==> src/rtl/flash_spi_reader.sv <==
// Byte-granular SPI NOR flash READ (0x03) engine, SPI mode 0, one byte per request.
// Define FLASH_STREAM_EN to keep CS asserted between reads so sequential addresses skip CMD/ADDR.
module flash_spi_reader #(
    parameter int          CLK_DIV  = 2,
    parameter logic [7:0]  READ_CMD = 8'h03
) (
    input  logic        clk,
    input  logic        rst,
    input  logic        rd_req,
    input  logic [23:0] rd_addr,
    output logic        rd_busy,
    output logic        rd_valid,
    output logic [7:0]  rd_data,
    output logic        spi_cs_n,
    output logic        spi_sck,
    output logic        spi_mosi,
    input  logic        spi_miso
);

    localparam int DIV_W = (CLK_DIV < 2) ? 1 : $clog2(CLK_DIV);
    localparam int GAP_W = $clog2(2 * CLK_DIV + 1);

    typedef enum logic [2:0] {
        S_IDLE,
        S_CMD,
        S_ADDR,
        S_DATA,
        S_GAP,
        S_HOLD
    } state_t;

    state_t             state_q;
    logic [DIV_W-1:0]   div_q;
    logic               sck_q;
    logic               cs_n_q;
    logic               mosi_q;
    logic               busy_q;
    logic               valid_q;
    logic [7:0]         data_q;
    logic [7:0]         rx_q;
    logic [31:0]        shift_q;
    logic [4:0]         bit_q;
    logic [GAP_W-1:0]   gap_q;
`ifdef FLASH_STREAM_EN
    logic [23:0]        addr_q;
    logic               restart_q;
    logic               seq_hit;
`endif

    logic phase_end;
    logic bit_end;

    // A bit ends on the last cycle of its high phase; MISO is sampled there too.
    assign phase_end = (div_q == DIV_W'(CLK_DIV - 1));
    assign bit_end   = phase_end && sck_q;

`ifdef FLASH_STREAM_EN
    assign seq_hit = (rd_addr == addr_q + 24'd1);
`endif

    always_ff @(posedge clk or negedge rst) begin
        if (!rst) begin
            state_q   <= S_IDLE;
            div_q     <= '0;
            sck_q     <= 1'b0;
            cs_n_q    <= 1'b1;
            mosi_q    <= 1'b0;
            busy_q    <= 1'b0;
            valid_q   <= 1'b0;
            data_q    <= 8'h00;
            rx_q      <= 8'h00;
            shift_q   <= '0;
            bit_q     <= '0;
            gap_q     <= '0;
`ifdef FLASH_STREAM_EN
            addr_q    <= '0;
            restart_q <= 1'b0;
`endif
        end else begin
            valid_q <= 1'b0;
            case (state_q)
                S_IDLE: begin
                    if (rd_req) begin
`ifdef FLASH_STREAM_EN
                        addr_q  <= rd_addr;
`endif
                        shift_q <= {READ_CMD, rd_addr};
                        mosi_q  <= READ_CMD[7];
                        cs_n_q  <= 1'b0;
                        busy_q  <= 1'b1;
                        div_q   <= '0;
                        sck_q   <= 1'b0;
                        bit_q   <= '0;
                        state_q <= S_CMD;
                    end
                end

                S_CMD, S_ADDR, S_DATA: begin
                    if (phase_end) begin
                        div_q <= '0;
                        sck_q <= ~sck_q;
                    end else begin
                        div_q <= div_q + DIV_W'(1);
                    end
                    if (bit_end) begin
                        bit_q   <= bit_q + 5'd1;
                        shift_q <= shift_q << 1;
                        mosi_q  <= shift_q[30];
                        if (state_q == S_CMD && bit_q == 5'd7) begin
                            bit_q   <= '0;
                            state_q <= S_ADDR;
                        end
                        if (state_q == S_ADDR && bit_q == 5'd23) begin
                            bit_q   <= '0;
                            mosi_q  <= 1'b0;
                            state_q <= S_DATA;
                        end
                        if (state_q == S_DATA) begin
                            mosi_q <= 1'b0;
                            rx_q   <= {rx_q[6:0], spi_miso};
                            if (bit_q == 5'd7) begin
                                data_q  <= {rx_q[6:0], spi_miso};
                                valid_q <= 1'b1;
                                bit_q   <= '0;
`ifdef FLASH_STREAM_EN
                                busy_q  <= 1'b0;
                                state_q <= S_HOLD;
`else
                                // The valid cycle opens the CS-high window, which then runs 2*CLK_DIV more cycles.
                                cs_n_q  <= 1'b1;
                                gap_q   <= GAP_W'(2 * CLK_DIV);
                                state_q <= S_GAP;
`endif
                            end
                        end
                    end
                end

                S_GAP: begin
                    if (gap_q == '0) begin
`ifdef FLASH_STREAM_EN
                        if (restart_q) begin
                            restart_q <= 1'b0;
                            mosi_q    <= shift_q[31];
                            cs_n_q    <= 1'b0;
                            div_q     <= '0;
                            sck_q     <= 1'b0;
                            bit_q     <= '0;
                            state_q   <= S_CMD;
                        end else begin
                            busy_q  <= 1'b0;
                            state_q <= S_IDLE;
                        end
`else
                        busy_q  <= 1'b0;
                        state_q <= S_IDLE;
`endif
                    end else begin
                        gap_q <= gap_q - GAP_W'(1);
                    end
                end

`ifdef FLASH_STREAM_EN
                S_HOLD: begin
                    if (rd_req) begin
                        addr_q <= rd_addr;
                        busy_q <= 1'b1;
                        div_q  <= '0;
                        sck_q  <= 1'b0;
                        bit_q  <= '0;
                        if (seq_hit) begin
                            mosi_q  <= 1'b0;
                            state_q <= S_DATA;
                        end else begin
                            // Non-sequential: drop CS for 2*CLK_DIV cycles, then re-command the flash.
                            shift_q   <= {READ_CMD, rd_addr};
                            cs_n_q    <= 1'b1;
                            restart_q <= 1'b1;
                            gap_q     <= GAP_W'(2 * CLK_DIV - 1);
                            state_q   <= S_GAP;
                        end
                    end
                end
`endif

                default: state_q <= S_IDLE;
            endcase
        end
    end

    assign rd_busy  = busy_q;
    assign rd_valid = valid_q;
    assign rd_data  = data_q;
    assign spi_cs_n = cs_n_q;
    assign spi_sck  = sck_q;
    assign spi_mosi = mosi_q;

endmodule
==> config.mk <==
export PLATFORM = asap7
export DESIGN_NAME = flash_spi_reader
export DESIGN_NICKNAME = d
export VERILOG_FILES = /design/src/rtl/flash_spi_reader.sv
export SDC_FILE = /design/constraint.sdc
export NUM_CORES = 1
export LEC_CHECK = 0
export BUFFER_PORTS_ARGS = -buffer_cell BUFx2_ASAP7_75t_R
export CAP_MARGIN = 40
export CORE_UTILIZATION = 23
export CORNER = WC
export DETAILED_ROUTE_END_ITERATION = 16
export GPL_ROUTABILITY_DRIVEN = 0
export PLACE_DENSITY = 0.51
export SYNTH_ARGS = -nofsm -noshare
export SYNTH_HDL_FRONTEND = slang
export SYNTH_SLANG_ARGS = --single-unit
export TNS_END_PERCENT = 50
==> constraint.sdc <==
# times in ps, capacitances in fF
create_clock -name clk -period 480 [get_ports clk]
set_input_delay 0 -clock clk [delete_from_list [all_inputs] [get_ports clk]]
set_output_delay 0 -clock clk [all_outputs]
set_load 1 [all_outputs]
==> impl_results.md, run 1 <==
- Status: finished clean
- Final hold vios: 0
- Wirelength per Cell: 1.61 microns
- Worst Setup End Kind: flip-flop
- CTS tree: done
- Crit-path max FO: 32
- DR pass1 iterations: 4
- CTS H-tree lvls: 3
- Measured slew at the worst slew-check pin: 121 ps
- Clock Skew: 6.18 ps
- Setup TNS: 0 ps
- Cell Rows: 50
- I/O Buffers: 40
- Setup ws final: 17.7 ps
- LEAKAGE: 651 nW
- Via density: 5.77
- Dpl ws: 53.5 ps
- Power per cell area: 2960 nW/um^2
- Largest net degree at the start of global routing: 37
- Avg Cell Area, Syn: 0.168 sq um
- Final setup viols: 0
- Reg2reg path depth: 5
- Gate Count Post-Synth: 258
- Postcts setup bufs: 0
- M2 Usage GRT: 0.0972
- Longest Clk Path Bufs: 2
- Total GRT Usage: 0.0455
- Starting Density: 0.234
- Clock Sinks: 63
- Final #Nets: 471
- Netlist cell types: 37
- Seq cells post-synth: 63
- HP Class: in -> async
- Die extent in y: 15.7 microns
- Worst-Skew Late Latency: 90 ps
- M3 Track Usage GR: 0.0924
- Headroom to the max-slew limit: 0.621
- Final period util: 0.963
- CP arrival: 523 ps
- Syn Std Cell Area: 43.2 sq um
- Global-route wire length before repair: 1460 microns
- Post-DP HPWL: 580 microns
- Root Driver: BUFx4
- Die area: 247 sq um
- Total Wirelength: 884 microns
- Drt drc: 0
- GR peak layer: M2
- Period minus WS final: 462 ps
- FILL cells: 872
- Routed Antenna Nets: 0
- Critical path launch point type: flip-flop
- Die width: 15.7 microns
- Max Slew Vio Count: 0
- N_diodes: 0
- Hold Buf Count CTS: 80
- RSZ-0062 raised after global routing: no
- Ys flop type: DFFASRHQNx1
- Initial DRC count: 109
- Worst Path Required: 541 ps
- Post-synthesis sequential area ratio: 0.553
- Reg clk slew, reported paths: 33 ps
- Total grt overflow: 0
- Syn. warnings: 1
- M4 usage: 0.0119
- I/O pin total: 41
- Synth async-reset ratio: 1.00
- Via count: 3162
- Share of cells above drive strength 1: 0.458
- CP Class: reg -> reg
- CTS buffer count: 9
- Max-Cap Viols: 0
- Core ar.: 184 sq um
- Max Freq: 2160 MHz
- Area grow syn2layout: 34.6%
- Vias in the first global route: 3125
- Peak supply drop: 1.27 mV
cells by family (layout without fill, tap and decap cells):
kind of cell / after synthesis / count (layout) / synth area share
AO/OA/AOI/OAI: 75 / 75 / 0.228
buffers and inverters: 65 / 193 / 0.0948
flip-flops: 63 / 63 / 0.553
AND/OR/NAND/NOR: 53 / 53 / 0.119
other: 1 / 63 / 0.00101
XOR/XNOR: 1 / 1 / 0.00371
synth_stat cells (2+ instances only):
library cell / count / share of area
NAND2x2: 2 / 0.0067
NAND2x1: 14 / 0.028
DFFASRHQNx1: 63 / 0.55
BUFx2: 7 / 0.012
OAI21x1: 4 / 0.011
BUFx3: 6 / 0.012
OAI22x1: 6 / 0.020
OR2x2: 2 / 0.0040
INVx3: 2 / 0.0034
BUFx6f: 5 / 0.017
AND2x2: 8 / 0.016
NOR2x1: 5 / 0.010
AO32x1: 3 / 0.0081
OA21x2: 13 / 0.031
OA222x2: 23 / 0.093
AOI22x1: 3 / 0.010
INVx1: 44 / 0.045
AO21x1: 11 / 0.022
NOR3x1: 2 / 0.0074
OA211x2: 2 / 0.0054
AOI21x1: 7 / 0.019
AND4x1: 2 / 0.0047
OR3x1: 5 / 0.010
AND3x1: 6 / 0.012
layer usage:
metal | wire (microns) | up-vias
M2 | 345 | 1780
M7 | 0 | -
M1 | - | 1209
M4 | 59 | 33
M5 | 37 | 0
M3 | 442 | 140
M6 | 0 | 0
flip-flops by register name, summed over array words and instances (netlist names):
register	count
rd_valid	1
div_q	1
spi_cs_n	1
bit_q	5
shift_q	31
rd_busy	1
spi_sck	1
rd_data	8
rx_q	7
state_q	3
spi_mosi	1
gap_q	3
stage by stage:
stage / hold slack [ps] / area, sq um / cells / power [mW] / utilization
after floorplan: -42.8 / 45.9 / 320 / 0.0742 / -
after global placement: 38.2 / 50.4 / 450 / 0.0800 / 0.273
after detailed placement: 39.1 / 50.4 / 450 / 0.0799 / 0.273
after CTS: 0.0212 / 58.0 / 546 / 0.174 / 0.315
after global routing: 4.78 / 58.2 / 548 / 0.179 / 0.315
final: 5.05 / 58.2 / 548 / 0.172 / 0.315
worst max-delay path: stages (launching register included):
cell         delay (ps)
DFFASRHQNx1         128
NAND2x2              62
AO21x2               62
AND2x4               77
OA222x2              72
BUFx2                28
worst paths after layout:
check                       startpoint  slack (ps)     endpoint
max in group asynchronous          rst         407     spi_cs_n
hold / removal                     rst           5     rd_valid
hold reg to reg            shift_q[26]          82  shift_q[27]
setup / recovery            state_q[0]          18  shift_q[22]
setup reg to reg            state_q[0]          18  shift_q[22]
min in group clk                rd_req           5        div_q
cell type report:
class | count | area [sq um] | share of cell area
repair buffers | 131 | 9.67 | 0.166
multi-input cells | 129 | 15.2 | 0.261
flip-flops and latches | 63 | 23.9 | 0.411
clock inverters | 4 | 0.350 | 0.00602
clock buffers | 12 | 1.34 | 0.0231
inverters | 46 | 2.07 | 0.0356
well taps | 100 | 2.92 | 0.0501
tie cells | 63 | 2.76 | 0.0474
report_power, final:
part / total (mW) / internal, mW / switching (mW)
clock: 0.0877 / 0.0422 / 0.0455
sequential: 0.0691 / 0.0690 / 0
combinational: 0.0152 / 0.00720 / 0.00752
total: 0.172 / 0.118 / 0.0530
cell usage in the layout (no fill, tap or decap), drive strengths merged:
master     instances
BUF              143
DFFASRHQN         63
TIEHI             63
INV               50
OA222             23
NAND2             16
OA21              13
AO21              12
AND2               9
AOI21              7
AND3               7
OAI22              6
OR3                6
NOR2               5
OAI21              4
AO32               3
AOI22              3
NOR3               2
AND4               2
OA211              2
OR2                2
XNOR2              1
NAND3              1
AND5               1
OR5                1
AO22               1
OA22               1
OR4                1
Note: power is estimated with default switching activity, not from simulation.
==> inputs of run 2 (changes only) <==
--- a/config.mk
+++ b/config.mk
@@ -9,6 +9,7 @@
 export CAP_MARGIN = 40
 export CORE_UTILIZATION = 23
 export CORNER = WC
+export CTS_BUF_LIST = BUFx4_ASAP7_75t_R BUFx8_ASAP7_75t_R
 export DETAILED_ROUTE_END_ITERATION = 16
 export GPL_ROUTABILITY_DRIVEN = 0
 export PLACE_DENSITY = 0.51
==> run 2 against run 1 <==
Compared with the run above: routed wire length is 0.34% higher; cell count stayed put; count of clock-buffer cells in the layout stayed put; register-to-register slack hardly changed; final area hardly changed; via count is 1.9% higher; hold slack better by 0.51 ps; sequential cell count stayed put; clock skew is 0.064 ps lower; sequential share of layout area hardly changed; largest power group unchanged; highest routed layer unchanged.
==> impl_results.md, run 2 (synthesized netlist as in run 1, its figures left out) <==
- CTS tree: done
- Final #Nets: 471
- Max-Cap Viols: 0
- Reg2reg path depth: 5
- Power per cell area: 2980 nW/um^2
- Commonest non-fill, non-tap cells in the layout: 127 x BUFx2, 63 x DFFASRHQNx1, 63 x TIEHIx1, 44 x INVx1, 23 x OA222x2
- N_diodes: 0
- Crit-path max FO: 32
- Max Freq: 2170 MHz
- CP Cell Sequence: NAND2x2, AO21x2, AND2x4, OA222x2, BUFx2
- Via count: 3222
- Final hold vios: 0
- I/O Buffers: 40
- Utilization after layout: 0.316
- Longest Clk Path Bufs: 2
- Setup TNS: 0 ps
- Reg clk slew, reported paths: 33 ps
- Family with the most delay on the worst path: simple AND/OR/NAND/NOR gates
- Worst R2R Start: state_q[0]
- Clock Sinks: 63
- Global-route wire length before repair: 1470 microns
- R2R setup slack: 18 ps
- CTS buffer count: 9
- HP Class: in -> async
- Starting Density: 0.234
- Largest net degree at the start of global routing: 37
- Worst R2R End: shift_q[19]
- LEAKAGE: 652 nW
- RSZ-0062 raised after global routing: no
- Critical path launch point type: flip-flop
- Peak supply drop: 1.27 mV
- Die width: 15.7 microns
- Post-DP HPWL: 580 microns
- Max Slew Vio Count: 0
- Worst Setup End Kind: flip-flop
- Clock Skew: 6.12 ps
- Total grt overflow: 0
- Root Driver: BUFx4
- CP max stage delay: 127 ps
- Final Cell Area: 58.2 sq um
- Wirelength per Cell: 1.62 microns
- Die extent in y: 15.7 microns
- CP max-delay cell: DFFASRHQNx1
- Initial DRC count: 105
- Area of the multi-input gates: 15.2 sq um
- Critical path depth in cells: 5
- Period minus WS final: 462 ps
- Core ar.: 184 sq um
- Die area: 247 sq um
- Commonest non-fill, non-tap cell in the layout: BUFx2
- Storage element area: 23.9 sq um
- Cell Rows: 50
- Worst path bufs/invs: 1
- Via density: 5.88
- CP Class: reg -> reg
- Largest register by flop count: shift_q
- Worst-Skew Late Latency: 90 ps
- Area grow syn2layout: 34.7%
- Routed Antenna Nets: 0
- CTS H-tree lvls: 3
- Routed M3 length: 445 microns
- DR pass1 iterations: 4
- Wl on M2: 339 microns
- Final period util: 0.962
- I/O pin total: 41
- Headroom to the max-slew limit: 0.619
- Dpl cell area: 50.4 sq um
- Vias in the first global route: 3156
- Max reg flops: 31
- Worst Path Required: 541 ps
- Measured slew at the worst slew-check pin: 122 ps
- Share of cells above drive strength 1: 0.458
- Total GRT Usage: 0.0457
- Wire length on M4: 64 microns
- Drt drc: 0
- FILL cells: 874
- Status: finished clean
- Total Wirelength: 887 microns
- CP arrival: 523 ps
- Final setup viols: 0
## run 2: worst max-delay path by stage
stage                  end  startpoint
2_1_floorplan     bit_q[0]  state_q[1]
3_5_place_dp    shift_q[4]  state_q[0]
4_1_cts         shift_q[9]  state_q[0]
3_3_place_gp    shift_q[9]  state_q[0]
6_report       shift_q[19]  state_q[0]
5_1_grt        shift_q[19]  state_q[0]
## run 2: routing by layer
metal | part of all wire | up-vias | GRT usage
M1 | - | 1209 | -
M2 | 0.38 | 1818 | 0.0975
M3 | 0.50 | 158 | 0.0930
M4 | 0.072 | 37 | 0.0119
M5 | 0.043 | 0 | 0.0203
M6 | 0 | 0 | 0
M7 | 0 | - | 0
## run 2: where the power goes
part           switching [mW]  internal [mW]
sequential                  0         0.0690
combinational         0.00753        0.00720
clock                  0.0456         0.0435
total                  0.0531          0.120
## run 2: final cells by class
type                       count  area share
tie                           63      0.0473
multi-input combinational    129       0.261
sequential                    63       0.410
clock inverter                 4     0.00601
tap                          100      0.0501
clock buffer                  12      0.0235
timing repair buffer         131       0.166
inverter                      46      0.0356
## run 2: tightest hold or removal path, delay by kind of cell
family	cells	cell delay (ps)
buf+inv	5	142
## run 2: through the flow
stage / power, mW / setup WS [ps] / cells / hold slack [ps]
6_report: 0.173 / 18.4 / 548 / 5.56
5_1_grt: 0.180 / 7.27 / 548 / 4.78
4_1_cts: 0.175 / 23.9 / 546 / 0.0212
3_5_place_dp: 0.0799 / 53.5 / 450 / 39.1
3_3_place_gp: 0.0800 / 57.5 / 450 / 38.2
2_1_floorplan: 0.0742 / 91.2 / 320 / -42.8
## run 2: timing repair
action / CTS / global route
hold buffers: 80 / 2
setup buffers: 0 / 0
hold endpoints to repair: 65 / 2
==> inputs of run 3 (changes only) <==
--- a/config.mk
+++ b/config.mk
@@ -7,12 +7,13 @@
 export LEC_CHECK = 0
 export BUFFER_PORTS_ARGS = -buffer_cell BUFx2_ASAP7_75t_R
 export CAP_MARGIN = 40
-export CORE_UTILIZATION = 23
+export CORE_UTILIZATION = 35
 export CORNER = WC
 export CTS_BUF_LIST = BUFx4_ASAP7_75t_R BUFx8_ASAP7_75t_R
 export DETAILED_ROUTE_END_ITERATION = 16
 export GPL_ROUTABILITY_DRIVEN = 0
-export PLACE_DENSITY = 0.51
+export HOLD_SLACK_MARGIN = 12.0
+export PLACE_DENSITY = 0.64
 export SYNTH_ARGS = -nofsm -noshare
 export SYNTH_HDL_FRONTEND = slang
 export SYNTH_SLANG_ARGS = --single-unit
==> run 3 against run 2 <==
Compared with the run above: die area is 30% lower; maximum frequency is essentially flat; sequential cell count is the same; register-to-register slack barely moved; clock skew fell by 0.12 ps; largest power group unchanged.
==> impl_results.md, run 3 (synthesized netlist as in run 1, its figures left out) <==
- Starting Density: 0.361
- Max Slew Vio Count: 0
- I/O Buffers: 40
- Worst R2R Start: state_q[1]
- Clock Skew: 5.99 ps
- Wire length on M4: 66 microns
- Total Wirelength: 868 microns
- Storage element area: 23.9 sq um
- Power, Total: 0.163 mW
- Routed M3 length: 417 microns
- Post-DP HPWL: 527 microns
- Max-Cap Viols: 0
- DR pass1 iterations: 4
- Worst-Skew Late Latency: 91 ps
- Area of the multi-input gates: 15.2 sq um
- Longest Clk Path Bufs: 2
- Die width: 13.1 microns
- Worst Path Required: 541 ps
- N_diodes: 0
- Final period util: 0.962
- Vias in the first global route: 3072
- Max Freq: 2160 MHz
- CTS H-tree lvls: 3
- Total GRT Usage: 0.0648
- CP Class: reg -> reg
- RSZ-0062 raised after global routing: no
- CP max-delay cell: DFFASRHQNx1
- Clock Sinks: 63
- Critical Path Start: state_q[1]
- Largest register by flop count: shift_q
- CP max stage delay: 129 ps
- Via density: 6.02
- LEAKAGE: 653 nW
- Final setup viols: 0
- Routed Antenna Nets: 0
- Power per cell area: 2830 nW/um^2
- R2R setup slack: 18 ps
- CP Cell Sequence: NAND2x2, AO21x2, AND2x4, OA222x2, BUFx2
- FILL cells: 618
- Commonest non-fill, non-tap cell in the layout: BUFx2
- Placed Cells: 429
- Core ar.: 120 sq um
- Final hold vios: 0
- Min Hold Slack: 16.9 ps
- Commonest non-fill, non-tap cells in the layout: 130 x BUFx2, 63 x DFFASRHQNx1, 63 x TIEHIx1, 44 x INVx1, 23 x OA222x2
- Die extent in y: 13.1 microns
- Worst Setup End Kind: flip-flop
- Root Driver: BUFx4
- CTS buffer count: 9
- Fin cells: 531
- HP Class: in -> async
- I/O pin total: 41
- Reg clk slew, reported paths: 32 ps
- Period minus WS final: 462 ps
- Die area: 172 sq um
- Largest net degree at the start of global routing: 39
- Crit-path max FO: 32
- Critical path launch point type: flip-flop
- Wl on M2: 333 microns
- Measured slew at the worst slew-check pin: 128 ps
- Share of cells above drive strength 1: 0.461
- Wirelength per Cell: 1.63 microns
- CP arrival: 523 ps
- Initial DRC count: 156
- Headroom to the max-slew limit: 0.600
- Drt drc: 0
- Postcts setup bufs: 0
- Status: finished clean
- Cell Rows: 40
- Max reg flops: 31
- Total grt overflow: 0
- Via count: 3199
- Hold Buf Count CTS: 86
- Peak supply drop: 1.46 mV
- Global-route wire length before repair: 1450 microns
- CTS tree: done
- Final #Nets: 474
- Setup TNS: 0 ps
- Area grow syn2layout: 33.4%
-- run 3: cell count changes in the layout (fill, tap and decap cells not counted), sizes merged --
cell	before	now
BUF	143	144
INV	50	52
-- run 3: final timing paths --
path | to | cells past startpoint
max | shift_q[5] | 5
min | spi_cs_n | 6
max reg2reg | shift_q[5] | 5
min reg2reg | shift_q[26] | 1
max in group asynchronous | rx_q[6] | 7
min in group clk | shift_q[0] | 5
-- run 3: cell type report --
type,instances,share of cell area
sequential,63,0.414
multi-input combinational,129,0.263
timing repair buffer,134,0.173
tie,63,0.0478
tap,80,0.0405
inverter,46,0.0359
clock buffer,10,0.0177
clock inverter,6,0.00759
-- run 3: layer usage --
metal	GRT usage	vias to the layer above	share of wire
M7	0	-	0
M6	0	0	0
M5	0.0375	0	0.058
M4	0.0133	43	0.076
M3	0.121	169	0.48
M2	0.148	1772	0.38
M1	-	1215	-
-- run 3: through the flow --
step | setup WS (ps) | instance area [sq um] | util
after floorplan | 91.2 | 45.9 | -
after global placement | 65.2 | 49.8 | 0.416
after detailed placement | 58.0 | 49.8 | 0.416
after CTS | 27.6 | 57.7 | 0.482
after global routing | 8.57 | 57.7 | 0.482
final | 18.0 | 57.7 | 0.482
-- run 3: report_power, final --
group / internal (mW) / switching (mW) / total (mW) / leakage [nW]
Clock: 0.0330 / 0.0450 / 0.0781 / 22.9
Combinational: 0.00752 / 0.00770 / 0.0157 / 509
Sequential: 0.0690 / 0 / 0.0691 / 121
-- run 3: worst max-delay path: cells and delay by family, from the launching register on --
| family | cells | cell delay (ps) |
|---|---|---|
| AO/OA/AOI/OAI | 2 | 134 |
| flip-flops | 1 | 129 |
| AND/OR/NAND/NOR | 2 | 134 |
| buffers and inverters | 1 | 28 |
